**src/rtl/fpu_pkg.sv**
```systemverilog
// Shared types for the FPU arbiter slice: status codes, arbiter states and
// the datapath word width.
package fpu_pkg;

   localparam int WORD_W = 32;

   typedef enum logic [3:0] {
      ST_EXACT     = 4'b0001,
      ST_INEXACT   = 4'b0010,
      ST_OVERFLOW  = 4'b0100,
      ST_UNDERFLOW = 4'b1000
   } fpu_status_e;

   // Status reported when the core never answered.
   localparam logic [3:0] ST_TIMEOUT = 4'b0000;

   typedef enum logic [1:0] {
      ARB_IDLE    = 2'd0,
      ARB_ISSUE   = 2'd1,
      ARB_WAIT    = 2'd2,
      ARB_RESPOND = 2'd3
   } arb_state_e;

endpackage

```
**src/rtl/fpu_arbiter_if.sv**
```systemverilog
// Requester-side bus of the FPU arbiter: request handshake, packed operands,
// response handshake and the shared result/status word.
//   master : client side (drives requests, takes responses)
//   slave  : arbiter side
interface fpu_arbiter_if #(
   parameter int NUM_REQ = 4
);
   import fpu_pkg::*;

   logic [NUM_REQ-1:0]        req_valid;
   logic [NUM_REQ-1:0]        req_ready;
   logic [NUM_REQ*WORD_W-1:0] req_op_a;
   logic [NUM_REQ*WORD_W-1:0] req_op_b;
   logic [NUM_REQ-1:0]        rsp_valid;
   logic [NUM_REQ-1:0]        rsp_ready;
   logic [WORD_W-1:0]         rsp_data;
   logic [3:0]                rsp_status;

   modport master (
      output req_valid, req_op_a, req_op_b, rsp_ready,
      input  req_ready, rsp_valid, rsp_data, rsp_status
   );

   modport slave (
      input  req_valid, req_op_a, req_op_b, rsp_ready,
      output req_ready, rsp_valid, rsp_data, rsp_status
   );

endinterface

```
**src/rtl/fpu_rr_pick.sv**
```systemverilog
// Combinational round-robin picker: first valid index at or above rr_ptr,
// wrapping modulo NUM_REQ. Ports: req_valid, rr_ptr in; any_valid, pick out.
module fpu_rr_pick #(
   parameter  int NUM_REQ = 4,
   localparam int IW      = (NUM_REQ > 1) ? $clog2(NUM_REQ) : 1
)(
   input  logic [NUM_REQ-1:0] req_valid,
   input  logic [IW-1:0]      rr_ptr,
   output logic               any_valid,
   output logic [IW-1:0]      pick
);

   logic [IW:0]   sum;
   logic [IW-1:0] idx;

   // Walk offsets from the far end so the nearest valid slot wins last.
   always_comb begin
      any_valid = |req_valid;
      pick      = '0;
      sum       = '0;
      idx       = '0;
      for (int k = NUM_REQ - 1; k >= 0; k--) begin
         sum = {1'b0, rr_ptr} + (IW+1)'(k);
         if (sum >= (IW+1)'(NUM_REQ))
            sum = sum - (IW+1)'(NUM_REQ);
         idx = sum[IW-1:0];
         if (req_valid[idx])
            pick = idx;
      end
   end

endmodule

```
**src/rtl/fpu_arbiter.sv**
```systemverilog
// Round-robin arbiter sharing one FPU adder core between NUM_REQ clients.
// Ports: clock100KHz, reset (async, active-high); bus (fpu_arbiter_if.slave)
// carrying request/response handshakes; fpu_start/fpu_op_a/fpu_op_b to the
// core; fpu_done/fpu_result/fpu_status from the core; busy; grant_id.
// Build option: FPU_ARB_TIMEOUT_EN adds a TIMEOUT-cycle watchdog on WAIT.
module fpu_arbiter
   import fpu_pkg::*;
#(
   parameter  int NUM_REQ = 4,
   parameter  int TIMEOUT = 64,
   localparam int IW      = (NUM_REQ > 1) ? $clog2(NUM_REQ) : 1
)(
   input  logic              clock100KHz,
   input  logic              reset,
   fpu_arbiter_if.slave      bus,
   output logic              fpu_start,
   output logic [WORD_W-1:0] fpu_op_a,
   output logic [WORD_W-1:0] fpu_op_b,
   input  logic              fpu_done,
   input  logic [WORD_W-1:0] fpu_result,
   input  logic [3:0]        fpu_status,
   output logic              busy,
   output logic [IW-1:0]     grant_id
);

   localparam logic [1:0] S_IDLE    = ARB_IDLE;
   localparam logic [1:0] S_ISSUE   = ARB_ISSUE;
   localparam logic [1:0] S_WAIT    = ARB_WAIT;
   localparam logic [1:0] S_RESPOND = ARB_RESPOND;

   localparam logic [NUM_REQ-1:0] ONE = NUM_REQ'(1);

   logic [1:0]        state;
   logic [IW-1:0]     rr_ptr;
   logic [IW-1:0]     pick;
   logic [IW-1:0]     next_ptr;
   logic              any_valid;
   logic              accept;
   logic              rsp_take;
   logic              timed_out;
   logic [WORD_W-1:0] rsp_data_q;
   logic [3:0]        rsp_status_q;

   fpu_rr_pick #(
      .NUM_REQ (NUM_REQ)
   ) u_pick (
      .req_valid (bus.req_valid),
      .rr_ptr    (rr_ptr),
      .any_valid (any_valid),
      .pick      (pick)
   );

   assign accept    = (state == S_IDLE) && any_valid;
   assign rsp_take  = (state == S_RESPOND) && bus.rsp_ready[grant_id];
   assign next_ptr  = (grant_id == IW'(NUM_REQ - 1)) ?
                      '0 : grant_id + 1'b1;

   assign bus.req_ready  = accept ? (ONE << pick) : '0;
   assign bus.rsp_valid  = (state == S_RESPOND) ?
                           (ONE << grant_id) : '0;
   assign bus.rsp_data   = rsp_data_q;
   assign bus.rsp_status = rsp_status_q;

   assign fpu_start = (state == S_ISSUE);
   assign busy      = (state != S_IDLE);

`ifdef FPU_ARB_TIMEOUT_EN
   localparam int CW = $clog2(TIMEOUT + 1);

   logic [CW-1:0] wait_cnt;

   // wait_cnt holds the number of WAIT cycles already spent, so the
   // TIMEOUT-th WAIT cycle is the one where it equals TIMEOUT-1.
   assign timed_out = (state == S_WAIT) &&
                      (wait_cnt == CW'(TIMEOUT - 1));

   always_ff @(posedge clock100KHz or posedge reset) begin
      if (reset)
         wait_cnt <= '0;
      else if (state == S_ISSUE)
         wait_cnt <= '0;
      else if (state == S_WAIT)
         wait_cnt <= wait_cnt + 1'b1;
   end
`else
   assign timed_out = 1'b0;
`endif

   always_ff @(posedge clock100KHz or posedge reset) begin
      if (reset) begin
         state        <= S_IDLE;
         rr_ptr       <= '0;
         grant_id     <= '0;
         fpu_op_a     <= '0;
         fpu_op_b     <= '0;
         rsp_data_q   <= '0;
         rsp_status_q <= '0;
      end else begin
         case (state)
            S_IDLE: begin
               if (accept) begin
                  fpu_op_a <= bus.req_op_a[int'(pick)*WORD_W +: WORD_W];
                  fpu_op_b <= bus.req_op_b[int'(pick)*WORD_W +: WORD_W];
                  grant_id <= pick;
                  state    <= S_ISSUE;
               end
            end
            S_ISSUE: begin
               state <= S_WAIT;
            end
            S_WAIT: begin
               // A real answer beats the watchdog in the same cycle.
               if (fpu_done) begin
                  rsp_data_q   <= fpu_result;
                  rsp_status_q <= fpu_status;
                  state        <= S_RESPOND;
               end else if (timed_out) begin
                  rsp_data_q   <= '0;
                  rsp_status_q <= ST_TIMEOUT;
                  state        <= S_RESPOND;
               end
            end
            S_RESPOND: begin
               if (rsp_take) begin
                  rr_ptr <= next_ptr;
                  state  <= S_IDLE;
               end
            end
            default: begin
               state <= S_IDLE;
            end
         endcase
      end
   end

endmodule

```
**src/flat_wrapper.sv**
```systemverilog
// flat-port wrapper written by rule: the top's interface ports become plain ports
module fpu_arbiter_flat import fpu_pkg::*;
#(
   parameter  int NUM_REQ = 4,
   parameter  int TIMEOUT = 64,
   localparam int IW      = (NUM_REQ > 1) ? $clog2(NUM_REQ) : 1
)
  (clock100KHz, reset, fpu_start, fpu_op_a, fpu_op_b, fpu_done, fpu_result, fpu_status, busy, grant_id, bus_req_valid, bus_req_op_a, bus_req_op_b, bus_rsp_ready, bus_req_ready, bus_rsp_valid, bus_rsp_data, bus_rsp_status);
  fpu_arbiter_if #(.NUM_REQ(NUM_REQ)) bus_i ();
  input  logic clock100KHz;
  input  logic reset;
  output logic fpu_start;
  output logic [WORD_W-1:0] fpu_op_a;
  output logic [WORD_W-1:0] fpu_op_b;
  input  logic fpu_done;
  input  logic [WORD_W-1:0] fpu_result;
  input  logic [3:0] fpu_status;
  output logic busy;
  output logic [IW-1:0] grant_id;
  input wire logic [$bits(bus_i.req_valid)-1:0] bus_req_valid;
  input wire logic [$bits(bus_i.req_op_a)-1:0] bus_req_op_a;
  input wire logic [$bits(bus_i.req_op_b)-1:0] bus_req_op_b;
  input wire logic [$bits(bus_i.rsp_ready)-1:0] bus_rsp_ready;
  output wire logic [$bits(bus_i.req_ready)-1:0] bus_req_ready;
  output wire logic [$bits(bus_i.rsp_valid)-1:0] bus_rsp_valid;
  output wire logic [$bits(bus_i.rsp_data)-1:0] bus_rsp_data;
  output wire logic [$bits(bus_i.rsp_status)-1:0] bus_rsp_status;
  assign bus_i.req_valid = bus_req_valid;
  assign bus_i.req_op_a = bus_req_op_a;
  assign bus_i.req_op_b = bus_req_op_b;
  assign bus_i.rsp_ready = bus_rsp_ready;
  assign bus_req_ready = bus_i.req_ready;
  assign bus_rsp_valid = bus_i.rsp_valid;
  assign bus_rsp_data = bus_i.rsp_data;
  assign bus_rsp_status = bus_i.rsp_status;
  fpu_arbiter #(.NUM_REQ(NUM_REQ), .TIMEOUT(TIMEOUT)) u_core (.clock100KHz(clock100KHz), .reset(reset), .bus(bus_i), .fpu_start(fpu_start), .fpu_op_a(fpu_op_a), .fpu_op_b(fpu_op_b), .fpu_done(fpu_done), .fpu_result(fpu_result), .fpu_status(fpu_status), .busy(busy), .grant_id(grant_id));
endmodule
```
**config.mk**
```make
export PLATFORM = ihp-sg13g2
export DESIGN_NAME = fpu_arbiter_flat
export DESIGN_NICKNAME = d
export VERILOG_FILES = /design/src/rtl/fpu_pkg.sv /design/src/rtl/fpu_arbiter_if.sv /design/src/rtl/fpu_rr_pick.sv /design/src/rtl/fpu_arbiter.sv /design/src/flat_wrapper.sv
export SDC_FILE = /design/constraint.sdc
export NUM_CORES = 1
export LEC_CHECK = 0
export BUFFER_PORTS_ARGS = -buffer_cell sg13g2_buf_2
export CORE_MARGIN = 24
export CORE_UTILIZATION = 25
export CTS_BUF_LIST = sg13g2_buf_4
export DETAILED_ROUTE_END_ITERATION = 8
export SLEW_MARGIN = 5
export SYNTH_ARGS = -nofsm -noshare
export SYNTH_HDL_FRONTEND = slang
export SYNTH_SLANG_ARGS = --single-unit
```
**constraint.sdc**
```tcl
create_clock -name clock100KHz -period 5.75 [get_ports clock100KHz]
set_clock_uncertainty 0.15 [all_clocks]
set_input_delay 0.8625 -clock clock100KHz [delete_from_list [all_inputs] [get_ports clock100KHz]]
set_output_delay 0.8625 -clock clock100KHz [all_outputs]
set_load 0.1 [all_outputs]
```
---- Word-level counts from Yosys, hierarchy flattened ----
Index checks and enable logic that the tools add are counted.
operators by class
  add/sub/neg operators ................... 8
  magnitude comparators ................... 9
  equality and inequality tests ........... 7
  shift operators ......................... 4
  mux-type cells .......................... 27
  reductions and logical operators ........ 9
operators with widths
  operator               number
  $shiftx A128 B8 Y32    2
  $mux W32               1
  $mux W2                12
  $lt A2 B3 Y1 const B   5
  $mux W4                3
  $bmux W1 S2            5
  $ge A3 B3 Y1 const B   3
  $pmux W2 S4            1
  $shl A1 B2 Y4 const A  2
  $sub A2 B1 Y2 const B  4
  $add A2 B2 Y3 const B  2
  $eq A2 B2 Y1 const B   3
  $reduce_and A2 Y1      3
  $mux W1                5
  $ne A2 B1 Y1 const B   2
  $reduce_or A4 Y1       1
  $add A2 B1 Y3 const B  1
  $ge A2 B3 Y1 const B   1
  $reduce_and A3 Y1      1
  $add A2 B1 Y2 const B  1
  $eq A2 B1 Y1 const B   1
  $logic_and A1 B1 Y1    2
  $logic_not A2 Y1       1
  $ne A2 B2 Y1 const B   1
  $reduce_bool A2 Y1     1
word-level totals
  flip-flop bits (word level) ............. 106
  input port bits ......................... 303
  output and inout port bits .............. 112

---- Logic depth before layout (Yosys ltp) ----
Gate-level depths: netlist (run 1).
  depth after elaboration ................. 11
  gate-level depth with buffers ........... 9
  depth with buffers taken out ............ 5

---- Hierarchy ----
From an unflattened synthesis (run 1), not the netlist that was laid out.
unflattened totals
  cells, all modules ...................... 350
  area total of the unflattened synthesis .. 10,539.8 um^2
modules (own cells, without submodules)
  module       times used  cells each  area each (um^2)  sequential area each (um^2)
  fpu_arbiter  1           336         10,403.8          5,192.8
  fpu_rr_pick  1           14          136.1             0.0

---- Worst setup path before layout (run 1) ----
Ideal clock, no wire load.
  path kind ............................... input port to output port
  from .................................... in bus_req_valid[0]
  to ...................................... out bus_req_ready[1]
  arrival time ............................ 2.227 ns
  required time ........................... 4.738 ns
  path slack .............................. 2.510 ns
  cell stages on the path ................. 9
  buffers on the path ..................... 4
  path through ............................ buf_8 > nor2b_1 > a21o_1 > a221oi_1 > buf_4 > buf_16 > buf_16 > nand2_1 > nor2_1
on the way
  longest elaborated chain between the ends .. 8
ends and longest elaborated chain
  element                        line                source
  from (decl)                    flat_wrapper.sv:20  input wire logic [$bits(bus_i.req_valid)-1:0] bus_req_valid;
  $bmux W1 S2                    fpu_rr_pick.sv:27   if (req_valid[idx])
  $mux W1 (not written as such)  fpu_rr_pick.sv:27
  $mux W2 (4 in series)          fpu_rr_pick.sv:27
  $shl A1 B2 Y4                  fpu_arbiter.sv:58   assign bus.req_ready = accept ? (ONE << pick) : '0;
  $mux W4 *                      fpu_arbiter.sv:58
  to (decl)                      flat_wrapper.sv:24  output wire logic [$bits(bus_i.req_ready)-1:0] bus_req_ready;
Mark *: on every way between the ends. The rest lies on a longest branch, timed or not. The select of a mux whose other input is x is not followed.

---- Worst setup path after layout (run 1) ----
  from .................................... in bus_req_valid[2]
  to ...................................... out bus_req_ready[1]
Same word-level chain as after synthesis.

==> results of run 1 <==
-- cells in the mapped netlist --
| master | number | share of area |
|---|---|---|
| buf_8 | 8 | 0.015 |
| a22oi_1 | 1 | 0.00083 |
| mux2_1 | 101 | 0.14 |
| a221oi_1 | 3 | 0.0033 |
| o21ai_1 | 56 | 0.039 |
| nand2_1 | 56 | 0.031 |
| buf_4 | 6 | 0.0067 |
| buf_1 | 34 | 0.019 |
| nor3_2 | 1 | 0.0013 |
| a21oi_1 | 185 | 0.13 |
| inv_1 | 5 | 0.0021 |
| nand3b_1 | 1 | 0.00098 |
| nand3_1 | 2 | 0.0014 |
| and3_1 | 1 | 0.00098 |
| nor2b_1 | 17 | 0.012 |
| buf_16 | 6 | 0.021 |
| inv_2 | 1 | 0.00056 |
| or2_1 | 6 | 0.0042 |
| nand2b_1 | 17 | 0.012 |
| a21o_1 | 67 | 0.065 |
| buf_2 | 27 | 0.019 |
| mux4_1 | 1 | 0.0029 |
| and2_1 | 2 | 0.0014 |
| dfrbpq_1 | 106 | 0.40 |
| xor2_1 | 1 | 0.0011 |
| nor3_1 | 2 | 0.0014 |
| nor2_1 | 124 | 0.069 |
-- report_power, final --
part / internal (µW) / switching [µW] / total (µW)
Combinational: 736 / 1830 / 2560
Sequential: 1410 / 117 / 1530
Clock: 112 / 195 / 309
-- logic make-up (layout without fill, tap and decap cells) --
kind of cell / count (synthesis) / in the layout / synth area share
buffers and inverters: 87 / 554 / 0.0826
AO/OA/AOI/OAI: 312 / 312 / 0.238
flip-flops: 106 / 106 / 0.399
AND/OR/NAND/NOR: 229 / 229 / 0.136
multiplexers: 102 / 102 / 0.144
XOR/XNOR: 1 / 1 / 0.00112
-- worst register-to-register path: stages, from the launching register on --
cell and delay (ns):
dfrbpq_1 0.23, buf_1 0.14, a21o_1 0.14, a221oi_1 0.58, buf_1 0.34, buf_1 0.26, buf_1 0.28, buf_1 0.28
mux2_1 0.22, a21o_1 0.11
-- worst max path at each step --
stage | to | slack (ns) | cells past startpoint
after detailed placement | u_core.fpu_op_a[11] | 2.21 | 10
after global routing | bus_req_ready[1] | 2.29 | 7
after global placement | u_core.fpu_op_a[21] | 2.26 | 10
after floorplan | bus_req_ready[1] | 2.51 | 9
final | bus_req_ready[1] | 2.42 | 7
after CTS | bus_req_ready[1] | 2.41 | 7
-- state kept, by name, indices dropped and copies added, names as in the netlist --
| register | count |
|---|---|
| u_core.bus.rsp_data | 32 |
| u_core.fpu_op_a | 32 |
| u_core.fpu_op_b | 32 |
| u_core.bus.rsp_status | 4 |
| u_core.grant_id | 2 |
| u_core.rr_ptr | 2 |
| u_core.state | 2 |
-- routing by layer --
layer	share of wire	global-route usage
Metal5	0.00010	0
Metal4	0.019	0.00123
Metal3	0.44	0.127
Metal2	0.55	0.205
-- metrics by stage --
step,total power (µW),cells,area [µm²],util
after floorplan,3590,837,13000,-
after global placement,4080,1281,16500,0.325
after detailed placement,4110,1281,16500,0.325
after CTS,4420,1304,16800,0.331
after global routing,4620,1304,16800,0.331
final,4400,1304,16800,0.331
-- area by class of cell --
cell class,instances,area share
inverters,6,0.00205
flip-flops and latches,106,0.309
clock inverters,6,0.00194
clock buffers,17,0.0147
repair buffers,525,0.271
multi-input cells,644,0.401
==> qor.csv, run 1 <==
metric,value,unit
status,"finished, violations left",
violations,max-fanout violations,
drt_iter0_drc,515,
wire_per_inst,37.2,µm
die_w,276,µm
cp_slowest_cell,a221oi_1,
cts_resized,0,
power.density,262,nW/µm²
timing.hold.ws,0.176,ns
peakVddDrop,3.16,mV
regArea,5190,µm²
multi_input_area,6740,µm²
dr_wl_metal3,21100,µm
root_buffer,buf_4,
worstSetupStartpointType,input port,
fp.dieH,276,µm
worstSetupPathType,input port to primary output,
wl_metal4,924,µm
r2r_start,u_core.rr_ptr[1],
num_rows,59,
crit_path_end_kind,primary output,
start_util,0.256,
finalWeightedCongestion,0.607,
drive_gt1_frac,0.332,
syn_nets,1140,
hold_viol,0,
cp.required,4.74,ns
boundaryPins,415,
cp_slowest_stage_delay,0.58,ns
preCtsSetupSlack,2.21,ns
num_tap_cells,0,
arrival,2.31,ns
whs_endpoint,u_core.bus.rsp_data[0],
yosys_warnings,1,
period_share,0.579,
hold_buffers,0,
fin_tns_setup,0,ns
postCtsSetupRepairBufs,0,
min_period,3.33,ns
syn_area,13000,µm²
crit_fanout,8,
critPathLaunch,bus_req_valid[2],
drv_fanout,1,
clk_path_buf_depth,2,
clkSlewWorstSetupHoldPaths,0.06,ns
crit_chain,"buf_2, buf_1, a21o_1, a221oi_1, nand2_1, nor2_1, buf_2",
cp_common_cell,buf_2,
r2r_end,u_core.fpu_op_a[11],
wl_metal2,26500,µm
grt_pass1_vias,8252,
grt_pass1_wl,67900,µm
grtUsageTotal,0.0812,
ant_nets,0,
worst_slew_pin_slew,0.731,ns
num_vias,7720,
fillers,3415,
setup_viol,0,
syn_area_per_cell,15.5,µm²
cap_violations,0,
final_common_cell,buf_2,
fmax,301,MHz
final_max_slew_viol_count,0,
gr-total-overflow,0,
final_nets,1603,
htree_levels,4,
layout_common_cells,"buf_2, a21oi_1, nor2_1, buf_1, dfrbpq_1",
ys_types,27,
r2r_cells,9,
min_from,u_core.bus.rsp_data[0],
yosysSeqAreaShare,0.399,
core,50800,µm²
worstHoldPathCells,1,
first_pass_iters,4,
remaining_drc_errors,0,
ys_ff_latch,106,
clkLatencyLatePin,0.31,ns
dp_hpwl,41300,µm
port_buffers,414,
cts_tree,done,
critPathBufInv,3,
power_leakage,2.21,µW
setup_slack,2.42,ns
crit_family,compound AO/OA/AOI/OAI gates,
antenna_found_initial,0,
insertedDiodeCount,0,
hp-class,register to register,
cts_made_buffers,17,
numClockSinks,106,
syn_inst,837,
vias_per_cell,5.92,
rsz0062_at_grt,no,
routed_wl,48600,µm
r2r_slack,2.92,ns
syn_to_final_growth,29.2,%
grt_max_degree,17,
slew_headroom,0.708,
dieArea,76200,µm²
Power figures use the tool's default switching activity.
==> run 2: changes to the inputs <==
==> constraint.sdc (replaced) <==
create_clock -name clock100KHz -period 3.05 [get_ports clock100KHz]
set_clock_uncertainty 0.15 [all_clocks]
set_input_delay 0.4575 -clock clock100KHz [delete_from_list [all_inputs] [get_ports clock100KHz]]
set_output_delay 0.4575 -clock clock100KHz [all_outputs]
set_load 0.1 [all_outputs]
==> run 2 against run 1 <==
Against the previous run: the flow still finishes with violations (max-fanout violations); highest routed layer is now Metal4; largest cell class unchanged; final area is 0.99% higher; core utilization is 0.33 points higher; critical endpoint is now bus_req_ready[0]; die area stayed put; clock-buffer cell count stayed put.
==> qor.csv, run 2 (synthesized netlist as in run 1, its figures left out) <==
metric,value,unit
finalWeightedCongestion,0.609,
power_leakage,2.20,µW
insertedDiodeCount,0,
grt_max_degree,17,
drt_iter0_drc,473,
ant_nets,0,
critPathBufInv,3,
power.density,492,nW/µm²
whs_endpoint,u_core.bus.rsp_data[27],
grtUsageTotal,0.0817,
clk_path_buf_depth,2,
cp_slowest_cell,a221oi_1,
cp_slowest_stage_delay,0.60,ns
crit_chain,"buf_2, buf_1, o21ai_1, a221oi_1, nor2_1, buf_2",
dieArea,76200,µm²
clkLatencyLatePin,0.31,ns
status,"finished, violations left",
num_tap_cells,0,
cp.required,2.44,ns
start_util,0.256,
drive_gt1_frac,0.333,
cts_made_buffers,17,
grt_pass1_vias,8247,
crit_family,compound AO/OA/AOI/OAI gates,
worstSetupPathType,input port to primary output,
boundaryPins,415,
final_max_slew_viol_count,0,
worst_slew_pin_slew,0.698,ns
hp-class,register to register,
crit_fanout,8,
wire_per_inst,37.3,µm
final_nets,1611,
fp.dieH,276,µm
vias_per_cell,5.84,
rsz0062_at_grt,no,
slew_headroom,0.722,
core,50800,µm²
htree_levels,4,
r2r_start,u_core.rr_ptr[1],
preCtsSetupSlack,0.433,ns
peakVddDrop,8.54,mV
r2r_end,u_core.fpu_op_a[22],
drv_fanout,1,
num_rows,59,
die_w,276,µm
r2r_cells,8,
violations,max-fanout violations,
num_vias,7665,
cts_tree,done,
min_period,2.48,ns
cts_resized,0,
arrival,1.87,ns
min_from,u_core.bus.rsp_data[27],
hold_buffers,0,
routed_wl,48900,µm
r2r_slack,1.00,ns
port_buffers,414,
period_share,0.813,
hold_viol,0,
postCtsSetupRepairBufs,0,
dp_hpwl,41400,µm
layout_common_cells,"buf_2, a21oi_1, nor2_1, buf_1, dfrbpq_1",
setup_viol,0,
gr-total-overflow,0,
crit_path_end_kind,primary output,
worstSetupStartpointType,input port,
grt_pass1_wl,68300,µm
final_common_cell,buf_2,
antenna_found_initial,0,
cp_common_cell,buf_2,
first_pass_iters,5,
syn_to_final_growth,30.5,%
setup_slack,0.572,ns
timing.hold.ws,0.172,ns
worstHoldPathCells,1,
clkSlewWorstSetupHoldPaths,0.05,ns
fmax,403,MHz
total_power,8360,µW
remaining_drc_errors,0,
cap_violations,0,
root_buffer,buf_4,
fin_tns_setup,0,ns
numClockSinks,106,
## run 2: changes by cell type in the layout (fill, tap and decap cells not counted)
cell    previous run  this run
buf_1            111       115
buf_16             0         2
buf_8              0         2
## run 2: how the worst max path moves through the flow
stage,start,to,slack [ns],cells after the start
after floorplan,reset,u_core.bus.rsp_data[0],0.41,1
after global placement,bus_req_valid[3],bus_req_ready[0],0.43,6
after detailed placement,bus_req_valid[3],bus_req_ready[0],0.43,6
after CTS,bus_req_valid[3],bus_req_ready[0],0.40,6
after global routing,bus_req_valid[3],bus_req_ready[0],0.26,6
final,bus_req_valid[3],bus_req_ready[0],0.57,6
## run 2: per-layer routing
layer	share of wire	GRT usage	vias up	wire length [µm]
Metal1	-	-	3920	-
Metal2	0.56	0.209	3640	27300
Metal3	0.43	0.126	105	21000
Metal4	0.015	0	0	716
Metal5	0	0	-	0
## run 2: metrics by stage
stage                     cells  instance area, µm²  utilization
final                      1312               17000        0.334
after global routing       1312               17000        0.334
after CTS                  1312               17000        0.334
after detailed placement   1289               16700        0.328
after global placement     1289               16700        0.328
after floorplan             837               13000            -
## run 2: layout make-up
cell class | count | area [µm²]
Multi-Input combinational cell | 644 | 6740
Inverter | 6 | 34.5
Fill cell | 3435 | 33900
Sequential cell | 106 | 5190
Clock buffer | 17 | 247
Timing Repair Buffer | 533 | 4730
Clock inverter | 6 | 32.7
## run 2: worst reg2reg max path: stages (launching register included)
cell and delay, ns:
dfrbpq_1 0.20, buf_1 0.17, inv_2 0.14, a22oi_1 0.32, buf_1 0.32, buf_1 0.22, buf_1 0.22, nor2_1 0.08
a21o_1 0.12
## run 2: power by group
group	internal (µW)	switching [µW]	total, µW
clock	211	362	575
combinational	1430	3480	4910
sequential	2660	213	2870
total	4300	4060	8360
==> run 3: changes to the inputs <==
==> constraint.sdc (replaced) <==
create_clock -name clock100KHz -period 2.26 [get_ports clock100KHz]
set_clock_uncertainty 0.15 [all_clocks]
set_input_delay 0.339 -clock clock100KHz [delete_from_list [all_inputs] [get_ports clock100KHz]]
set_output_delay 0.339 -clock clock100KHz [all_outputs]
set_load 0.1 [all_outputs]
==> run 3 against run 2 <==
Against the previous run: the flow still finishes with violations (max-fanout violations); setup slack got worse by 0.38 ns; total power rose by 36%; register-to-register slack got worse by 0.69 ns; non-clock buffer count rose by 24; clock power rose by 38%; die area did not move; global-route usage barely moved; critical path type is now register to primary output; critical endpoint is now bus_req_ready[2]; largest cell class unchanged.
==> qor.csv, run 3 (synthesized netlist as in run 1, its figures left out) <==
metric,value,unit
seqPwrFrac,0.342,
switchingPower,5490,µW
rsz0062_at_grt,no,
cts_tree,done,
drv_fanout,1,
crit_path_end_kind,primary output,
dp_cells,1301,
dr_wl_metal3,21600,µm
crit_family,simple AND/OR/NAND/NOR gates,
gr-total-overflow,0,
internal_power,5860,µW
fin_area,17300,µm²
hold_viol,0,
min_period,2.07,ns
final_max_slew_viol_count,0,
dp_hpwl,41700,µm
root_buffer,buf_4,
port_buffers,414,
numClockSinks,106,
slew_headroom,0.847,
crit_chain,"buf_1, nand2b_1, a21oi_1, nor2_1, nor2_1, buf_16",
arrival,1.58,ns
layout_common_cells,"buf_2, a21oi_1, nor2_1, buf_1, dfrbpq_1",
num_tap_cells,0,
swShare,0.483,
routed_wl,48900,µm
cp.required,1.77,ns
power.density,655,nW/µm²
power_leakage,2.18,µW
final_common_cell,buf_2,
htree_levels,4,
hp-class,input port to register,
clkPwrFrac,0.070,
clk_path_buf_depth,2,
fmax,483,MHz
drt_iter0_drc,464,
grtUsageTotal,0.0813,
wl_metal2,26500,µm
final_nets,1635,
period_share,0.916,
grt_pass1_vias,8277,
instances_no_fill,1336,
worstSetupPathType,register to primary output,
vias_per_cell,5.82,
fp.dieH,276,µm
cp_slowest_cell,a21oi_1,
peakVddDrop,10.4,mV
fillers,3421,
boundaryPins,415,
clkSlewWorstSetupHoldPaths,0.07,ns
drive_gt1_frac,0.336,
grt_pass1_wl,68000,µm
cp_common_cell,nor2_1,
setup_viol,0,
num_rows,59,
p_comb_frac,0.588,
syn_to_final_growth,33.1,%
cp_slowest_stage_delay,0.32,ns
remaining_drc_errors,0,
num_vias,7769,
cts_made_buffers,17,
fin_tns_setup,0,ns
violations,max-fanout violations,
insertedDiodeCount,0,
ant_nets,0,
status,"finished, violations left",
antenna_found_initial,0,
worstSetupStartpointType,register,
grt_max_degree,17,
first_pass_iters,4,
cap_violations,0,
wl_metal4,766,µm
die_w,276,µm
wire_per_inst,36.6,µm
core,50800,µm²
crit_fanout,7,
worst_slew_pin_slew,0.384,ns
clkLatencyLatePin,0.31,ns
dieArea,76200,µm²
critPathBufInv,2,
start_util,0.256,
place_area,16900,µm²
finalWeightedCongestion,0.619,
==> run 3: routing by layer <==
metal   GRT usage  up-vias  part of all wire
Metal4          0        2             0.016
Metal5          0        -          0.000082
Metal3      0.131      154              0.44
Metal1          -     3976                 -
Metal2      0.201     3637              0.54
==> run 3: per-stage QoR <==
| stage | util | setup WS, ns | total power [µW] | hold slack [ns] |
|---|---|---|---|---|
| final | 0.340 | 0.189 | 11300 | 0.0593 |
| after global routing | 0.340 | 0.0496 | 11900 | -0.000736 |
| after CTS | 0.337 | 0.0960 | 11400 | 0.0262 |
| after detailed placement | 0.332 | 0.178 | 10600 | 0.161 |
| after global placement | 0.332 | 0.206 | 10500 | 0.158 |
| after floorplan | - | 0.0672 | 9110 | 0.148 |
==> run 3: area by class of cell <==
| type | count | area [µm²] | share of cell area |
|---|---|---|---|
| clock buffers | 17 | 247 | 0.0143 |
| flip-flops and latches | 106 | 5190 | 0.300 |
| repair buffers | 557 | 5060 | 0.292 |
| multi-input cells | 644 | 6740 | 0.389 |
| inverters | 6 | 36.3 | 0.00210 |
| clock inverters | 6 | 32.7 | 0.00189 |
==> run 3: timing repair <==
item | in CTS | in global routing
hold endpoints to repair | 0 | 7
hold buffers | 0 | 7
setup endpoints to repair | 0 | 2
setup buffers | 0 | 5
resized for setup | 0 | 1
==> run 3: worst paths after layout <==
path                                        start                 endpoint  slack [ns]  cells after the start
max reg2reg                      u_core.rr_ptr[1]      u_core.fpu_op_b[15]        0.31                      8
min                                fpu_result[19]  u_core.bus.rsp_data[19]        0.06                      2
max in group asynchronous                   reset      u_core.fpu_op_b[19]        1.15                      4
max                              u_core.rr_ptr[1]         bus_req_ready[2]        0.19                      6
min reg2reg                u_core.bus.rsp_data[1]   u_core.bus.rsp_data[1]        0.17                      1
min in group asynchronous                   reset      u_core.fpu_op_b[26]        0.19                      2
==> run 3: power by group through the flow <==
stage | logic [µW] | clock network [µW] | registers (µW)
floorplan | 2670 | 0 | 6440
global placement | 6610 | 0 | 3900
detailed placement | 6660 | 0 | 3920
CTS | 6670 | 823 | 3880
global route | 7070 | 888 | 3940
finish | 6670 | 791 | 3880
==> run 3: worst reg2reg max path, stage delays in order, from the launching register on <==
cell      delay (ns)
dfrbpq_1        0.22
buf_1           0.14
nand2b_1        0.12
a21oi_1         0.32
buf_1           0.34
buf_1           0.26
o21ai_1         0.12
a21oi_1         0.08
a21o_1          0.08
